===== config.mk =====
export PLATFORM = ihp-sg13g2
export DESIGN_NAME = vend_sequencer
export DESIGN_NICKNAME = d
export VERILOG_FILES = /design/src/rtl/vend_pkg.sv /design/src/rtl/vend_change_sel.sv /design/src/rtl/vend_sequencer.sv
export SDC_FILE = /design/constraint.sdc
export NUM_CORES = 1
export LEC_CHECK = 0
export BUFFER_PORTS_ARGS = -buffer_cell sg13g2_buf_2
export CAP_MARGIN = 20
export CORE_UTILIZATION = 45
export CTS_CLUSTER_DIAMETER = 200
export DETAILED_ROUTE_END_ITERATION = 16
export GPL_TIMING_DRIVEN = 0
export PLACE_DENSITY = 0.68
export SYNTH_ARGS = -nofsm -noshare
export SYNTH_HDL_FRONTEND = slang
export SYNTH_HIERARCHICAL = 1
export SYNTH_SLANG_ARGS = --single-unit

===== constraint.sdc =====
create_clock -name CLOCK_50 -period 1.5 [get_ports CLOCK_50]
set_input_delay 0.15 -clock CLOCK_50 [delete_from_list [all_inputs] [get_ports CLOCK_50]]
set_output_delay 0.15 -clock CLOCK_50 [all_outputs]
set_load 0.02 [all_outputs]

===== src/rtl/vend_pkg.sv =====
// Shared definitions for the vending sequencer: state encoding, coin codes,
// price table and the default credit ceiling.
package vend_pkg;

  localparam int CREDIT_W           = 8;
  localparam int MAX_CREDIT_DEFAULT = 200;

  typedef enum logic [1:0] {
    ST_IDLE    = 2'd0,  // no credit held
    ST_COLLECT = 2'd1,  // credit > 0, accepting coins and selections
    ST_VEND    = 2'd2,  // waiting for the dispenser
    ST_CHANGE  = 2'd3   // paying out remaining credit coin by coin
  } state_t;

  typedef enum logic [1:0] {
    COIN_5   = 2'b00,
    COIN_10  = 2'b01,
    COIN_25  = 2'b10,
    COIN_BAD = 2'b11
  } coin_t;

  localparam logic [CREDIT_W-1:0] PRICE_ITEM0 = 8'd25;
  localparam logic [CREDIT_W-1:0] PRICE_ITEM1 = 8'd50;
  localparam logic [CREDIT_W-1:0] PRICE_ITEM2 = 8'd75;
  localparam logic [CREDIT_W-1:0] PRICE_ITEM3 = 8'd100;

  // Price in cents of a product index.
  function automatic logic [CREDIT_W-1:0] item_price(input logic [1:0] item);
    case (item)
      2'd0:    return PRICE_ITEM0;
      2'd1:    return PRICE_ITEM1;
      2'd2:    return PRICE_ITEM2;
      default: return PRICE_ITEM3;
    endcase
  endfunction

  // Value in cents of a coin code; the invalid code is worth nothing.
  function automatic logic [CREDIT_W-1:0] coin_value(input logic [1:0] code);
    case (code)
      COIN_5:  return 8'd5;
      COIN_10: return 8'd10;
      COIN_25: return 8'd25;
      default: return 8'd0;
    endcase
  endfunction

endpackage


===== src/rtl/vend_change_sel.sv =====
// Greedy change-coin picker: the largest coin that does not exceed the
// remaining credit. Credit is always a multiple of 5, so 5c is the floor.
module vend_change_sel
  import vend_pkg::*;
(
  input  logic [CREDIT_W-1:0] credit,
  output logic [1:0]          coin
);

  // Pick the biggest coin that fits in the remaining credit.
  always_comb begin
    if (credit >= 8'd25) begin
      coin = COIN_25;
    end else if (credit >= 8'd10) begin
      coin = COIN_10;
    end else begin
      coin = COIN_5;
    end
  end

endmodule


===== src/rtl/vend_sequencer.sv =====
// Vending machine sequencer: collects coins, arbitrates cancel/coin/select,
// drives the dispenser handshake with a timeout, and pays out change one
// coin at a time through the hopper handshake.
module vend_sequencer
  import vend_pkg::*;
#(
  parameter int MAX_CREDIT   = MAX_CREDIT_DEFAULT,
  parameter int DISP_TIMEOUT = 1000
) (
  input  logic                CLOCK_50,
  input  logic                RESET,
  input  logic                coin_valid,
  input  logic [1:0]          coin_val,
  input  logic                sel_valid,
  input  logic [1:0]          sel_item,
  input  logic                cancel,
  input  logic                disp_ack,
  input  logic                chg_ack,
  output logic                disp_req,
  output logic [1:0]          disp_item,
  output logic                chg_req,
  output logic [1:0]          chg_coin,
  output logic [CREDIT_W-1:0] credit,
  output logic                coin_reject,
  output logic                insuf,
  output logic                fault
);

  // The timeout counter runs 0 .. DISP_TIMEOUT-1 while in VEND.
  localparam int TMO_W = (DISP_TIMEOUT > 1) ? $clog2(DISP_TIMEOUT) : 1;
  localparam logic [TMO_W-1:0]    TMO_LAST = TMO_W'(DISP_TIMEOUT - 1);
  localparam logic [CREDIT_W:0]   MAX_CREDIT_L = (CREDIT_W + 1)'(MAX_CREDIT);

  state_t              state_q, state_d;
  logic [CREDIT_W-1:0] credit_q, credit_d;
  logic [1:0]          item_q, item_d;
  logic [TMO_W-1:0]    tmo_q, tmo_d;
  logic                gap_q, gap_d;       // one-cycle chg_req gap after each chg_ack
  logic                rej_q, rej_d;
  logic                insuf_q, insuf_d;
  logic                fault_q, fault_d;

  logic [1:0]          chg_coin_sel;
  logic [CREDIT_W-1:0] chg_val;
  logic [CREDIT_W-1:0] sel_price;
  logic [CREDIT_W-1:0] vend_price;
  logic [CREDIT_W:0]   coin_sum;           // one extra bit so the limit check cannot wrap
  logic                coin_ok;

  vend_change_sel u_change_sel (
    .credit (credit_q),
    .coin   (chg_coin_sel)
  );

  assign chg_val    = coin_value(chg_coin_sel);
  assign sel_price  = item_price(sel_item);
  assign vend_price = item_price(item_q);
  assign coin_sum   = {1'b0, credit_q} + {1'b0, coin_value(coin_val)};
  assign coin_ok    = (coin_val != COIN_BAD) && (coin_sum <= MAX_CREDIT_L);

  // State and datapath registers; reset drops everything without refunding.
  // NOTE: every register here resets asynchronously so the outputs, which are
  // decoded from these registers, clear the moment RESET rises.
  always_ff @(posedge CLOCK_50 or posedge RESET) begin
    if (RESET) begin
      state_q  <= ST_IDLE;
      credit_q <= '0;
      item_q   <= '0;
      tmo_q    <= '0;
      gap_q    <= 1'b0;
      rej_q    <= 1'b0;
      insuf_q  <= 1'b0;
      fault_q  <= 1'b0;
    end else begin
      // NOTE: non-blocking assignments so every register samples the
      // pre-edge values, independent of statement order.
      state_q  <= state_d;
      credit_q <= credit_d;
      item_q   <= item_d;
      tmo_q    <= tmo_d;
      gap_q    <= gap_d;
      rej_q    <= rej_d;
      insuf_q  <= insuf_d;
      fault_q  <= fault_d;
    end
  end

  // Next-state and datapath update: arbitration, vend handshake, change payout.
  always_comb begin
    // NOTE: defaults first so every path assigns every signal and no latch
    // is inferred; pulses and the gap flag default to 0 each cycle.
    state_d  = state_q;
    credit_d = credit_q;
    item_d   = item_q;
    tmo_d    = '0;
    gap_d    = 1'b0;
    rej_d    = 1'b0;
    insuf_d  = 1'b0;
    fault_d  = 1'b0;

    case (state_q)
      ST_IDLE, ST_COLLECT: begin
        // Priority cancel > coin > select, one event served per cycle.
        // Cancel only counts when there is credit to refund.
        if (cancel && (state_q == ST_COLLECT)) begin
          state_d = ST_CHANGE;
          rej_d   = coin_valid;
        end else if (coin_valid) begin
          if (coin_ok) begin
            credit_d = coin_sum[CREDIT_W-1:0];
            state_d  = ST_COLLECT;
          end else begin
            rej_d = 1'b1;
          end
        end else if (sel_valid) begin
          if (credit_q >= sel_price) begin
            state_d = ST_VEND;
            item_d  = sel_item;
          end else begin
            insuf_d = 1'b1;
          end
        end
      end

      ST_VEND: begin
        rej_d = coin_valid;
        if (disp_ack) begin
          // Credit is at least the price here, so the subtraction cannot wrap.
          credit_d = credit_q - vend_price;
          state_d  = (credit_q != vend_price) ? ST_CHANGE : ST_IDLE;
        end else if (tmo_q == TMO_LAST) begin
          // Dispenser gave up: keep the whole credit and refund it.
          fault_d = 1'b1;
          state_d = ST_CHANGE;
        end else begin
          tmo_d = tmo_q + 1'b1;
        end
      end

      ST_CHANGE: begin
        rej_d = coin_valid;
        if (!gap_q && chg_ack) begin
          credit_d = credit_q - chg_val;
          gap_d    = 1'b1;
          if (credit_q == chg_val) begin
            state_d = ST_IDLE;
          end
        end
      end

      default: state_d = ST_IDLE;
    endcase
  end

  // Output decode from the registered state.
  always_comb begin
    disp_req    = (state_q == ST_VEND);
    disp_item   = item_q;
    chg_req     = (state_q == ST_CHANGE) && !gap_q;
    chg_coin    = (state_q == ST_CHANGE) ? chg_coin_sel : COIN_5;
    credit      = credit_q;
    coin_reject = rej_q;
    insuf       = insuf_q;
    fault       = fault_q;
  end

endmodule


======== Word-level counts from Yosys, hierarchy flattened ========
Cells that the tools add are included.
cells by class
  add/sub/neg operators ................... 4
  multipliers ............................. 0
  div/mod/pow operators ................... 0
  order comparisons ....................... 4
  eq/ne operators ......................... 25
  shift operators ......................... 0
  multiplexer cells ....................... 41
  bitwise operators ....................... 2
  reductions and logical operators ........ 15
operators by type and width
  cell                   count
  $pmux 7 s3             2
  $mux 8                 5
  $mux 10                3
  $pmux 5 s3             2
  $mux 2                 12
  $pmux 8 s3             1
  $sub 8x8->8            2
  $mux 1                 14
  $ne 2x2->1 const B     7
  $eq 2x2->1 const B     6
  $ne 4x4->1 const B     3
  $add 10x1->10 const B  1
  $eq 10x10->1 const B   1
  $eq 2x1->1 const B     5
  $logic_not 2->1        5
  $reduce_and 5->1       2
  $add 8x8->9            1
  $le 9x8->1 const B     1
  $eq 8x8->1             1
  $ge 8x4->1 const B     1
  $ge 8x5->1 const B     1
  $ge 8x8->1             1
  $ne 8x8->1             1
  $pmux 2 s3             1
  7 further kinds        12
storage, ports and cells
  flip-flop bits (word level) ............. 26
  latch bits .............................. 0
  memory bits (writable) .................. 0
  memory bits (read-only) ................. 0
  input port bits ......................... 11
  output and inout bits ................... 17
  logic and storage cells ................. 99
  memories kept ........................... 0

======== Longest topological paths before layout ========
Gate-level depths: netlist of run 1.
  depth in word-level cells ............... 9
  mapped depth ............................ 11
  mapped depth without buffers ............ 10

======== Modules after synthesis ========
Netlist of run 1, hierarchy kept.
modules (own cells, without submodules)
  module           instances  cells each  area each (sq um)  seq. area each (sq um)
  vend_sequencer   1          398         5,008.9            1,273.7
  vend_change_sel  1          9           90.7               0.0

======== Worst setup path after synthesis of run 1 ========
No wires, ideal clock.
  kind .................................... flip-flop to flip-flop
  from .................................... register credit_q[1], in the netlist credit[1]
  to ...................................... register credit_q[6], in the netlist credit[6]
  library setup time ...................... 122 ps
  arrival time ............................ 1,512 ps
  data required time ...................... 1,378 ps
  slack ................................... -134 ps
  stages on the path, launching flop included .. 12
  path buffers ............................ 1
  period minus slack after synthesis ...... 1,634 ps
  cells stage by stage .................... dfrbpq_1 -> nor3_2 -> o21ai_1 -> a21oi_1 -> buf_1 -> nor2b_1 -> a22oi_1 -> o21ai_1 -> mux2_1 -> a221oi_1 -> o21ai_1 -> mux2_1
between the ends
  longest elaborated chain between the ends .. 8
  elaborated cells on any way between the ends .. 21
  those cells by class .................... add/sub: 3; order compare: 3; eq/ne: 3; mux: 9; reduce/logical: 3
ends and longest elaborated chain
  element                             line                   source
  start: declaration                  vend_sequencer.sv:35   logic [CREDIT_W-1:0] credit_q, credit_d;
  start signal: assignment            vend_sequencer.sv:78   credit_q <= credit_d;
  $ge 8x4->1                          vend_change_sel.sv:14  end else if (credit >= 8'd10) begin
  $mux 1                              vend_change_sel.sv:14
  $mux 2 (*)                          vend_change_sel.sv:12  if (credit >= 8'd25) begin
  net chg_coin_sel[0]                 vend_sequencer.sv:43   logic [1:0] chg_coin_sel;
  $eq 2x2->1 (tied with other cells)  vend_pkg.sv:39         case (code)
  $pmux 5 s3 (*)                      vend_pkg.sv:39
  $sub 8x8->8 (*)                     vend_sequencer.sv:143  credit_d = credit_q - chg_val;
  $mux 8 (*)                          vend_sequencer.sv:142  if (!gap_q && chg_ack) begin
  $pmux 8 s3 (*)                      vend_sequencer.sv:101  case (state_q)
The timed path passes the listed nets; every way through them passes the cells marked *. The select of a mux whose other input is x is not followed.
A chain may end at the register's enable or synchronous reset.

======== Final worst setup path of run 1 ========
  from .................................... register credit_q[1], in the netlist credit[1]
  to ...................................... register state_q[0]
between the ends
  longest elaborated chain between the ends .. 8
  elaborated cells on any way between the ends .. 21
  those cells by class .................... add/sub: 1; order compare: 4; eq/ne: 7; mux: 6; reduce/logical: 3
ends and longest elaborated chain
  element                                line                   source
  $ge 8x4->1                             vend_change_sel.sv:14
  $mux 1                                 vend_change_sel.sv:14
  $mux 2 (*)                             vend_change_sel.sv:12
  net chg_coin_sel[0]                    vend_sequencer.sv:43
  $eq 2x2->1 (tied with other cells)     vend_pkg.sv:39
  $pmux 5 s3 (*)                         vend_pkg.sv:39
  $eq 8x8->1 (*)                         vend_sequencer.sv:145  if (credit_q == chg_val) begin
  $ne 2x2->1 (no source line) (*)        n/a
  $reduce_and 6->1 (no source line) (*)  n/a
  end signal: assignment                 vend_sequencer.sv:77   state_q <= state_d;
  end: declaration                       vend_sequencer.sv:34   state_t state_q, state_d;
The timed path passes the listed nets; every way through them passes the cells marked *.

==> results of run 1 <==
layout make-up:
| cell class | instances | area share [%] |
|---|---|---|
| multi-input combinational | 326 | 54.0 |
| sequential | 26 | 20.6 |
| timing repair buffer | 88 | 15.0 |
| buffer | 35 | 7.15 |
| inverter | 19 | 1.80 |
| clock buffer | 6 | 1.28 |
| clock inverter | 2 | 0.174 |
power by group:
| group | total (mW) | switching, mW | internal [mW] |
|---|---|---|---|
| sequential | 1.33 | 0.0975 | 1.23 |
| clock | 0.283 | 0.148 | 0.135 |
| combinational | 4.45 | 2.44 | 2.02 |
how the worst min path moves through the flow:
| stage | endpoint | slack [ns] | cells after the start |
|---|---|---|---|
| after global routing | insuf$_DFF_PP0_ | 0.14 | 3 |
| final | insuf$_DFF_PP0_ | 0.14 | 3 |
| after CTS | insuf$_DFF_PP0_ | 0.13 | 3 |
| after floorplan | insuf$_DFF_PP0_ | 0.25 | 2 |
| after global placement | tmo_q[0]$_DFF_PP0_ | 0.30 | 1 |
| after detailed placement | tmo_q[0]$_DFF_PP0_ | 0.30 | 1 |
repair_timing:
item | CTS | global route
endpoints found under the setup margin | 14 | 15
hold buffers | 0 | 0
resized for setup | 49 | 19
setup buffers | 25 | 7
hold endpoints to repair | 0 | 0
pin swaps | 15 | 15
flip-flops by register name (all words and copies together) (netlist names):
signal and cells:
gap_q 1, credit 8, disp_item 2, tmo_q 10
state_q 2, fault 1, coin_reject 1, insuf 1
tightest hold or removal path: cells and delay by family:
family	cells	cell delay, ns
buffers and inverters	1	0.06
and+or+nand+nor	2	0.10
Yosys cell counts:
| cell type | n | area share [%] |
|---|---|---|
| nor2_1 | 52 | 7.4 |
| o21ai_1 | 36 | 6.4 |
| nand2_1 | 29 | 4.1 |
| dfrbpq_1 | 26 | 25 |
| a21oi_1 | 22 | 3.9 |
| nand3_1 | 19 | 3.4 |
| inv_1 | 18 | 1.9 |
| a22oi_1 | 17 | 3.6 |
| xnor2_1 | 17 | 4.8 |
| nor3_1 | 16 | 2.8 |
| a221oi_1 | 14 | 4.0 |
| buf_1 | 14 | 2.0 |
| buf_2 | 14 | 2.5 |
| nand2b_1 | 14 | 2.5 |
| nor2b_1 | 12 | 2.1 |
| mux2_1 | 11 | 3.9 |
| or2_1 | 11 | 2.0 |
| nor4_1 | 9 | 1.9 |
| a21o_1 | 8 | 2.0 |
| and2_1 | 7 | 1.2 |
| or3_1 | 7 | 1.7 |
| xor2_1 | 6 | 1.7 |
| buf_8 | 5 | 2.3 |
| nand4_1 | 5 | 1.1 |
| and3_1 | 4 | 1.0 |
| and4_1 | 3 | 0.85 |
| buf_4 | 2 | 0.57 |
| nor4_2 | 2 | 0.85 |
| buf_16 | 1 | 0.89 |
| inv_2 | 1 | 0.14 |
| nand3b_1 | 1 | 0.25 |
| nor2_2 | 1 | 0.21 |
| nor2b_2 | 1 | 0.25 |
| nor3_2 | 1 | 0.32 |
| or4_1 | 1 | 0.28 |
stage by stage:
| step | TNS, ns | cell area, um^2 |
|---|---|---|
| 2_1_floorplan | -0.0442 | 5110 |
| 3_3_place_gp | -1.65 | 5340 |
| 3_5_place_dp | -4.08 | 5560 |
| 4_1_cts | -1.51 | 6050 |
| 5_1_grt | -3.29 | 6240 |
| 6_report | -1.80 | 6240 |
cell families after synthesis:
group                  Yosys count  synth area share, %
AO/OA/AOI/OAI                   97                 19.9
XOR/XNOR                        23                 6.55
buffers and inverters           55                 10.3
flip-flops                      26                 25.0
multiplexers                    11                 3.91
AND/OR/NAND/NOR                195                 34.3
metal layers:
metal	track usage, %	vias up	part of all wire [%]
Metal5	0	-	0.12
Metal4	0.0930	5	6.9
Metal3	14.5	172	46
Metal2	21.6	1520	47
Metal1	-	1629	-
==> flow_summary_export.csv, run 1 <==
group,metric,value,unit
status,status,"finished with violations",
status,violations,"setup timing",
routing,via_count,3326,
routing,drt-initial-drc-count,281,
die,die_width,141,um
setup_path,regToRegEndpoint,"state_q[0]$_DFFE_PP0P_",
sta,finalSetupViolCount,11,
setup_path,path_delay_family,"compound AO/OA/AOI/OAI gates",
layout,num-nets-final,512,
grt,grt_max_degree,9,
setup_path,cp.depth,13,
yosys,ys_types,35,
placement,gp_routability_congestion,0.483,
min_path,hp-start,"sel_valid",
pwr,total_power,6.06,mW
sta,hold_slack,0.138,ns
yosys,synth_warnings,4,
min_path,hp-class,"in -> reg",
layout,finalNonFillerCells,502,
setup_path,cp-endpoint,"state_q[0]$_DFFE_PP0P_",
sta,final.setup_skew,0.00449,ns
yosys,syn-num-nets,418,
grt,grt_pass1_wl,20500,um
layout,final.fill_count,662,
die,die_h,141,um
setup_path,cp.buffers_inverters,4,
routing,metal4_length,897,um
routing,drt_first_pass_iters,4,
setup_path,cp_slowest_cell,"o21ai_1",
pwr,p_per_area,972,nW/um^2
routing,drt-metal2-wl,6080,um
layout,final_common_cell,"nor2_1",
sta,drv_slew,0,
pwr,vdd_drop_max,14.6,mV
layout,post-route-util,57.7,%
die,nWellTaps,0,
yosys,synth_cells,407,
sta,worstMarginPinSlew,0.295,ns
clock_network,htreeDepth,2,
pwr,leakage,316,nW
layout,multi_input_area,3370,um^2
clock_network,cts_buffer_depth,2,
grt,antenna_found_initial,0,
routing,drcViolationCount,0,
sta,relSlewSlack,88.2,%
placement,dp_slack,-0.460,ns
layout,seqCellArea,1280,um^2
grt,grt_pass1_vias,3187,
clock_network,cts_buffers,5,
clock_network,cts_tree,"built",
setup_path,path_cells,"buf_1 > o21ai_1 > a21oi_2 > buf_2 > buf_8 > buf_2 > nor2_1 > mux2_1 > a221oi_1 > o21ai_1 > and3_1 > a221oi_1 > nand3b_1",
setup_path,crit_type,"reg -> reg",
setup_path,cp-startpoint,"credit[1]$_DFFE_PP0P_",
sta,fin_crit_sh,117,%
setup_path,rrSetupSlack,-0.25,ns
sta,period_minus_slack,1.75,ns
placement,dp.cells,463,
routing,wl,13000,um
sta,maxClockFrequency,0.572,GHz
die,initial_core_util,47.1,%
setup_path,critical_path_arrival,1.82,ns
layout,mostFrequentLayoutCells,"nor2_1 (51), buf_1 (50), buf_2 (48), o21ai_1 (36), nand2_1 (28)",
placement,hpwlAfterDp,9990,um
yosys,ys_seq_area_share,25.0,%
sta,drv_fanout,0,
layout,syn_to_final_growth,22.4,%
yosys,syn-cell-area,5100,um^2
die,core,10800,um^2
routing,route.metal3.wl,5970,um
setup_path,cp-end-kind,"flop",
die,num_rows,27,
grt,grt-ovfl-total,0,
yosys,synth_seq_cells,26,
sta,hold_viol,0,
clock_network,clk_latency,0.19,ns
sta,rsz0062_at_grt,"true",
routing,wl_per_cell,25.8,um
run,drv_cap,0,
die,io_pins,28,
setup_path,max_stage_delay,0.21,ns
routing,viasPerCell,6.63,
setup_path,path_max_fanout,6,
routing,ant_nets,0,
clock_network,cts.clk_slew.worst_paths,0.05,ns
placement,portBuffers,25,
sta,worst_slack,-0.249,ns
die,die_area,20000,um^2
setup_path,cp.required,1.57,ns
setup_path,r2r_start,"credit[1]$_DFFE_PP0P_",
layout,diodes,0,
layout,drive_gt1_share,20.7,%
clock_network,cts.sinks,26,
clock_network,root_buffer,"buf_4",
setup_path,r2r_cells,13,
setup_path,worst_setup_path_start_kind,"flop",
yosys,syn_area_per_cell,12.5,um^2
grt,track_usage,8.85,%
Power figures use the tool's default switching activity.
==> inputs of run 2 (changes only) <==
SKIP_LAST_GASP = 1   (was unset)
==> run 2 against run 1 <==
The run still ends with setup timing unresolved. Register-to-register slack about the same. Hold slack better by 0.00050 ns. Clock skew hardly changed. Non-clock buffer count unchanged. Largest cell class unchanged. Largest power group unchanged.
==> flow_summary_export.csv, run 2 (synthesized netlist as in run 1, its figures left out) <==
group,metric,value,unit
status,status,"finished with violations",
status,violations,"setup timing",
setup_path,worst_setup_path_start_kind,"flop",
sta,drv_slew,0,
layout,largest-register,"tmo_q",
routing,wl_per_cell,25.7,um
setup_path,cp-end-kind,"flop",
sta,hold_slack,0.139,ns
setup_path,r2r_cells,13,
clock_network,htreeDepth,2,
clock_network,postCtsHoldBufs,0,
setup_path,regToRegEndpoint,"state_q[0]$_DFFE_PP0P_",
pwr,leakage,316,nW
layout,diodes,0,
sta,period_minus_slack,1.76,ns
sta,setup_tns,-1.85,ns
clock_network,cts.clk_slew.worst_paths,0.05,ns
routing,drt-initial-drc-count,291,
routing,drcViolationCount,0,
clock_network,cts_buffers,5,
layout,seqCellArea,1280,um^2
setup_path,rrSetupSlack,-0.26,ns
die,num_rows,27,
pwr,vdd_drop_max,14.6,mV
routing,via_count,3308,
placement,dp.cells,463,
sta,fin_crit_sh,117,%
min_path,hp-start,"sel_valid",
sta,finalSetupViolCount,13,
grt,antenna_found_initial,0,
run,drv_cap,0,
layout,drive_gt1_share,20.7,%
grt,grt_max_degree,9,
layout,finalInstanceArea,6220,um^2
layout,num-nets-final,512,
clock_network,cts_tree,"built",
min_path,holdPathStages,3,
setup_path,critical_path_arrival,1.83,ns
pwr,p_per_area,968,nW/um^2
min_path,hp-class,"in -> reg",
sta,relSlewSlack,88.2,%
placement,portBuffers,25,
layout,finalNonFillerCells,502,
grt,grt_pass1_wl,20500,um
die,die_h,141,um
die,core,10800,um^2
grt,track_usage,8.84,%
layout,largest_reg_flops,10,
layout,mostFrequentLayoutCells,"buf_1 (51), nor2_1 (51), buf_2 (47), o21ai_1 (36), nand2_1 (28)",
routing,drt_first_pass_iters,4,
sta,maxClockFrequency,0.568,GHz
setup_path,crit_type,"reg -> reg",
setup_path,cp-startpoint,"credit[1]$_DFFE_PP0P_",
clock_network,cts.sinks,26,
placement,dp_slack,-0.460,ns
placement,placed_area,5560,um^2
setup_path,r2r_start,"credit[1]$_DFFE_PP0P_",
clock_network,cts_buffer_depth,2,
clock_network,clk_latency,0.19,ns
layout,post-route-util,57.4,%
grt,grt_pass1_vias,3189,
die,io_pins,28,
die,die_area,20000,um^2
layout,final.fill_count,665,
sta,final.setup_skew,0.00466,ns
sta,worstMarginPinSlew,0.295,ns
placement,hpwlAfterDp,9990,um
sta,hold_viol,0,
sta,rsz0062_at_grt,"true",
setup_path,cp.required,1.57,ns
die,initial_core_util,47.1,%
placement,gp_routability_congestion,0.483,
layout,syn_to_final_growth,21.9,%
setup_path,path_max_fanout,6,
routing,ant_nets,0,
grt,grt-ovfl-total,0,
routing,viasPerCell,6.59,
min_path,worstHoldEndpoint,"insuf$_DFF_PP0_",
routing,wl,12900,um
clock_network,root_buffer,"buf_4",
die,die_width,141,um
die,nWellTaps,0,
sta,worst_slack,-0.260,ns
sta,drv_fanout,0,
layout,multi_input_area,3380,um^2
pwr,total_power,6.02,mW
==> run 2: cell count changes in the layout (fill, tap and decap cells not counted) <==
cell	before	now
buf_1	50	51
buf_16	2	1
buf_2	48	47
buf_4	12	13
nor3_1	15	14
nor3_2	2	3
==> run 2: critical path, cell delays in order, from the launching register on <==
cell      delay (ns)
dfrbpq_2        0.20
buf_1           0.08
o21ai_1         0.13
a21oi_2         0.10
buf_2           0.10
buf_8           0.08
buf_2           0.10
nor2_1          0.09
mux2_1          0.12
a221oi_1        0.07
o21ai_1         0.22
and3_1          0.16
a221oi_1        0.07
nand3b_1        0.13
==> run 2: final cells by class <==
cell class	instances	area share, %
multi-input combinational	326	54.3
sequential	26	20.6
timing repair buffer	88	14.7
buffer	35	7.03
inverter	19	1.81
clock buffer	6	1.28
clock inverter	2	0.175
==> run 2: metal layers <==
layer | GRT usage (%) | part of all wire [%] | wire length [um]
Metal5 | 0 | 0 | 0
Metal4 | 0.0930 | 7.1 | 919
Metal3 | 14.5 | 46 | 5960
Metal2 | 21.5 | 47 | 6020
==> run 2: how the worst max path moves through the flow <==
stage               slack, ns                      to
global route            -0.41   credit[6]$_DFFE_PP0P_
finish                  -0.26  state_q[0]$_DFFE_PP0P_
floorplan               -0.04   credit[6]$_DFFE_PP0P_
global placement        -0.32   credit[6]$_DFFE_PP0P_
detailed placement      -0.46   credit[6]$_DFFE_PP0P_
CTS                     -0.25   credit[6]$_DFFE_PP0P_
==> run 2: timing repair <==
item,in CTS,in global routing
hold endpoints to repair,0,0
setup buffers,25,7
setup endpoints to repair,14,15
gates resized for setup,46,20
pin swaps,15,16
==> run 2: power by group <==
part | total [mW] | switching (mW) | internal, mW
clock | 0.283 | 0.148 | 0.135
sequential | 1.33 | 0.0983 | 1.23
combinational | 4.41 | 2.43 | 1.98
==> inputs of run 3 (changes only) <==
GPL_TIMING_DRIVEN = 1   (was 0)
PLACE_DENSITY = 0.74   (was 0.68)
==> run 3 against run 2 <==
The run still ends with setup timing unresolved. Global-route usage is 0.22 points lower. Sequential share of layout area is 0.56 points lower. Routed wire length is 1.8% lower. Clock-buffer cell count stayed put. Critical path type unchanged. First-iteration DRC count is 9.6% lower. Critical path depth is 3 lower. Largest power group unchanged.
==> flow_summary_export.csv, run 3 (synthesized netlist as in run 1, its figures left out) <==
group,metric,value,unit
status,status,"finished with violations",
status,violations,"setup timing",
placement,hpwlAfterDp,10100,um
routing,ant_nets,0,
die,io_pins,28,
sta,maxClockFrequency,0.587,GHz
layout,drive_gt1_share,17.0,%
grt,track_usage,8.62,%
routing,drcViolationCount,0,
sta,hold_slack,0.131,ns
layout,final_common_cell,"buf_1",
layout,largest-register,"tmo_q",
pwr,leakage,312,nW
setup_path,path_max_fanout,5,
clock_network,postCtsHoldBufs,0,
routing,route.metal3.wl,5490,um
pwr,vdd_drop_max,8.80,mV
routing,drt-initial-drc-count,263,
die,core,10800,um^2
grt,grt_pass1_vias,3293,
layout,syn_to_final_growth,25.3,%
clock_network,cts_tree,"built",
routing,viasPerCell,6.35,
setup_path,rrSetupSlack,-0.20,ns
routing,wl,12700,um
sta,drv_fanout,0,
pwr,power_frac_comb,72.7,%
routing,via_count,3476,
die,initial_core_util,47.1,%
sta,worst_slack,-0.202,ns
setup_path,worst_setup_path_start_kind,"flop",
clock_network,cts_buffer_depth,2,
die,nWellTaps,0,
min_path,hp-start,"sel_valid",
min_path,holdPathStages,3,
die,num_rows,27,
layout,num-nets-final,557,
routing,drt_first_pass_iters,4,
routing,metal4_length,1030,um
min_path,hp-class,"in -> reg",
setup_path,crit_type,"reg -> reg",
grt,grt_max_degree,9,
grt,antenna_found_initial,0,
clock_network,cts_buffers,5,
pwr,p_sw,2.65,mW
pwr,pwr-share-seq,22.5,%
layout,diodes,0,
setup_path,cp-end-kind,"flop",
clock_network,cts.sinks,26,
die,die_area,20000,um^2
clock_network,htreeDepth,2,
min_path,worstHoldEndpoint,"insuf$_DFF_PP0_",
layout,mostFrequentLayoutCells,"buf_1 (107), nor2_1 (52), buf_2 (46), o21ai_1 (36), nand2_1 (27)",
pwr,internal_power,3.36,mW
die,die_width,141,um
routing,dr.max_layer_used,"Metal5",
setup_path,r2r_cells,10,
pwr,sw_frac_of_total,44.1,%
die,die_h,141,um
setup_path,critical_path_arrival,1.78,ns
sta,period_minus_slack,1.70,ns
layout,largest_reg_flops,10,
setup_path,cp.required,1.58,ns
sta,rsz0062_at_grt,"true",
sta,worstMarginPinSlew,0.256,ns
grt,grt-ovfl-total,0,
sta,drv_slew,0,
run,drv_cap,0,
clock_network,cts.clk_slew.worst_paths,0.05,ns
placement,portBuffers,27,
placement,gp_routability_congestion,0.553,
pwr,total_power,6.01,mW
setup_path,regToRegEndpoint,"credit[6]$_DFFE_PP0P_",
routing,drt-metal2-wl,6140,um
sta,finalSetupViolCount,10,
grt,grt_pass1_wl,20100,um
sta,relSlewSlack,89.8,%
sta,hold_viol,0,
routing,wl_per_cell,23.2,um
sta,final.setup_skew,0.00598,ns
pwr,p_clk_share,4.8,%
sta,fin_crit_sh,113,%
setup_path,r2r_start,"credit[1]$_DFFE_PP0P_",
clock_network,clk_latency,0.20,ns
pwr,p_per_area,941,nW/um^2
clock_network,root_buffer,"buf_4",
## run 3: power groups by stage
| stage | sequential [mW] | clock [mW] | combinational (mW) |
|---|---|---|---|
| 2_1_floorplan | 1.40 | 0 | 2.59 |
| 3_3_place_gp | 1.34 | 0 | 3.75 |
| 3_5_place_dp | 1.35 | 0 | 3.82 |
| 4_1_cts | 1.34 | 0.290 | 4.01 |
| 5_1_grt | 1.37 | 0.318 | 4.75 |
| 6_report | 1.35 | 0.288 | 4.37 |
## run 3: layout make-up
type | instances | area [um^2]
fill | 613 | 4440
multi-input combinational | 326 | 3370
timing repair buffer | 168 | 1540
sequential | 26 | 1280
inverter | 19 | 107
clock buffer | 6 | 79.8
clock inverter | 2 | 10.9
## run 3: worst max path at each step
| stage | cells past startpoint | endpoint | startpoint | slack, ns |
|---|---|---|---|---|
| after floorplan | 11 | credit[6]$_DFFE_PP0P_ | credit[0]$_DFFE_PP0P_ | -0.04 |
| after global placement | 9 | credit[2]$_DFFE_PP0P_ | credit[2]$_DFFE_PP0P_ | -0.20 |
| after detailed placement | 11 | state_q[0]$_DFFE_PP0P_ | credit[3]$_DFFE_PP0P_ | -0.18 |
| after CTS | 10 | credit[6]$_DFFE_PP0P_ | credit[2]$_DFFE_PP0P_ | -0.12 |
| after global routing | 16 | credit[4]$_DFFE_PP0P_ | credit[2]$_DFFE_PP0P_ | -0.25 |
| final | 10 | credit[6]$_DFFE_PP0P_ | credit[1]$_DFFE_PP0P_ | -0.20 |
## run 3: critical path, cell delays in order, from the launching register on
cell and delay, ns:
dfrbpq_2 0.21, nor3_2 0.11, o21ai_1 0.10, a21oi_2 0.14, nor2b_2 0.15, a22oi_1 0.10, o21ai_1 0.18, mux2_1 0.20
a221oi_1 0.15, o21ai_1 0.09, mux2_1 0.13
## run 3: metal layers
| metal | track usage [%] | vias to the layer above |
|---|---|---|
| Metal4 | 0.535 | 2 |
| Metal5 | 0 | - |
| Metal2 | 21.9 | 1550 |
| Metal1 | - | 1729 |
| Metal3 | 13.1 | 195 |
## run 3: per-stage QoR
stage / worst slack [ns] / instances / area [um^2] / utilization, % / setup TNS [ns]
final: -0.202 / 547 / 6390 / 59.0 / -1.27
after detailed placement: -0.177 / 514 / 5850 / 54.0 / -1.35
after global placement: -0.200 / 514 / 5850 / 54.0 / -1.39
after floorplan: -0.0442 / 407 / 5110 / - / -0.0442
after global routing: -0.250 / 547 / 6390 / 59.0 / -2.30
after CTS: -0.122 / 535 / 6150 / 56.8 / -0.762
## run 3: timing repair
item	4_1_cts	5_1_grt
setup endpoints to repair	11	14
pin swaps	14	24
hold endpoints to repair	0	0
setup buffers	13	15
gates resized for setup	16	33
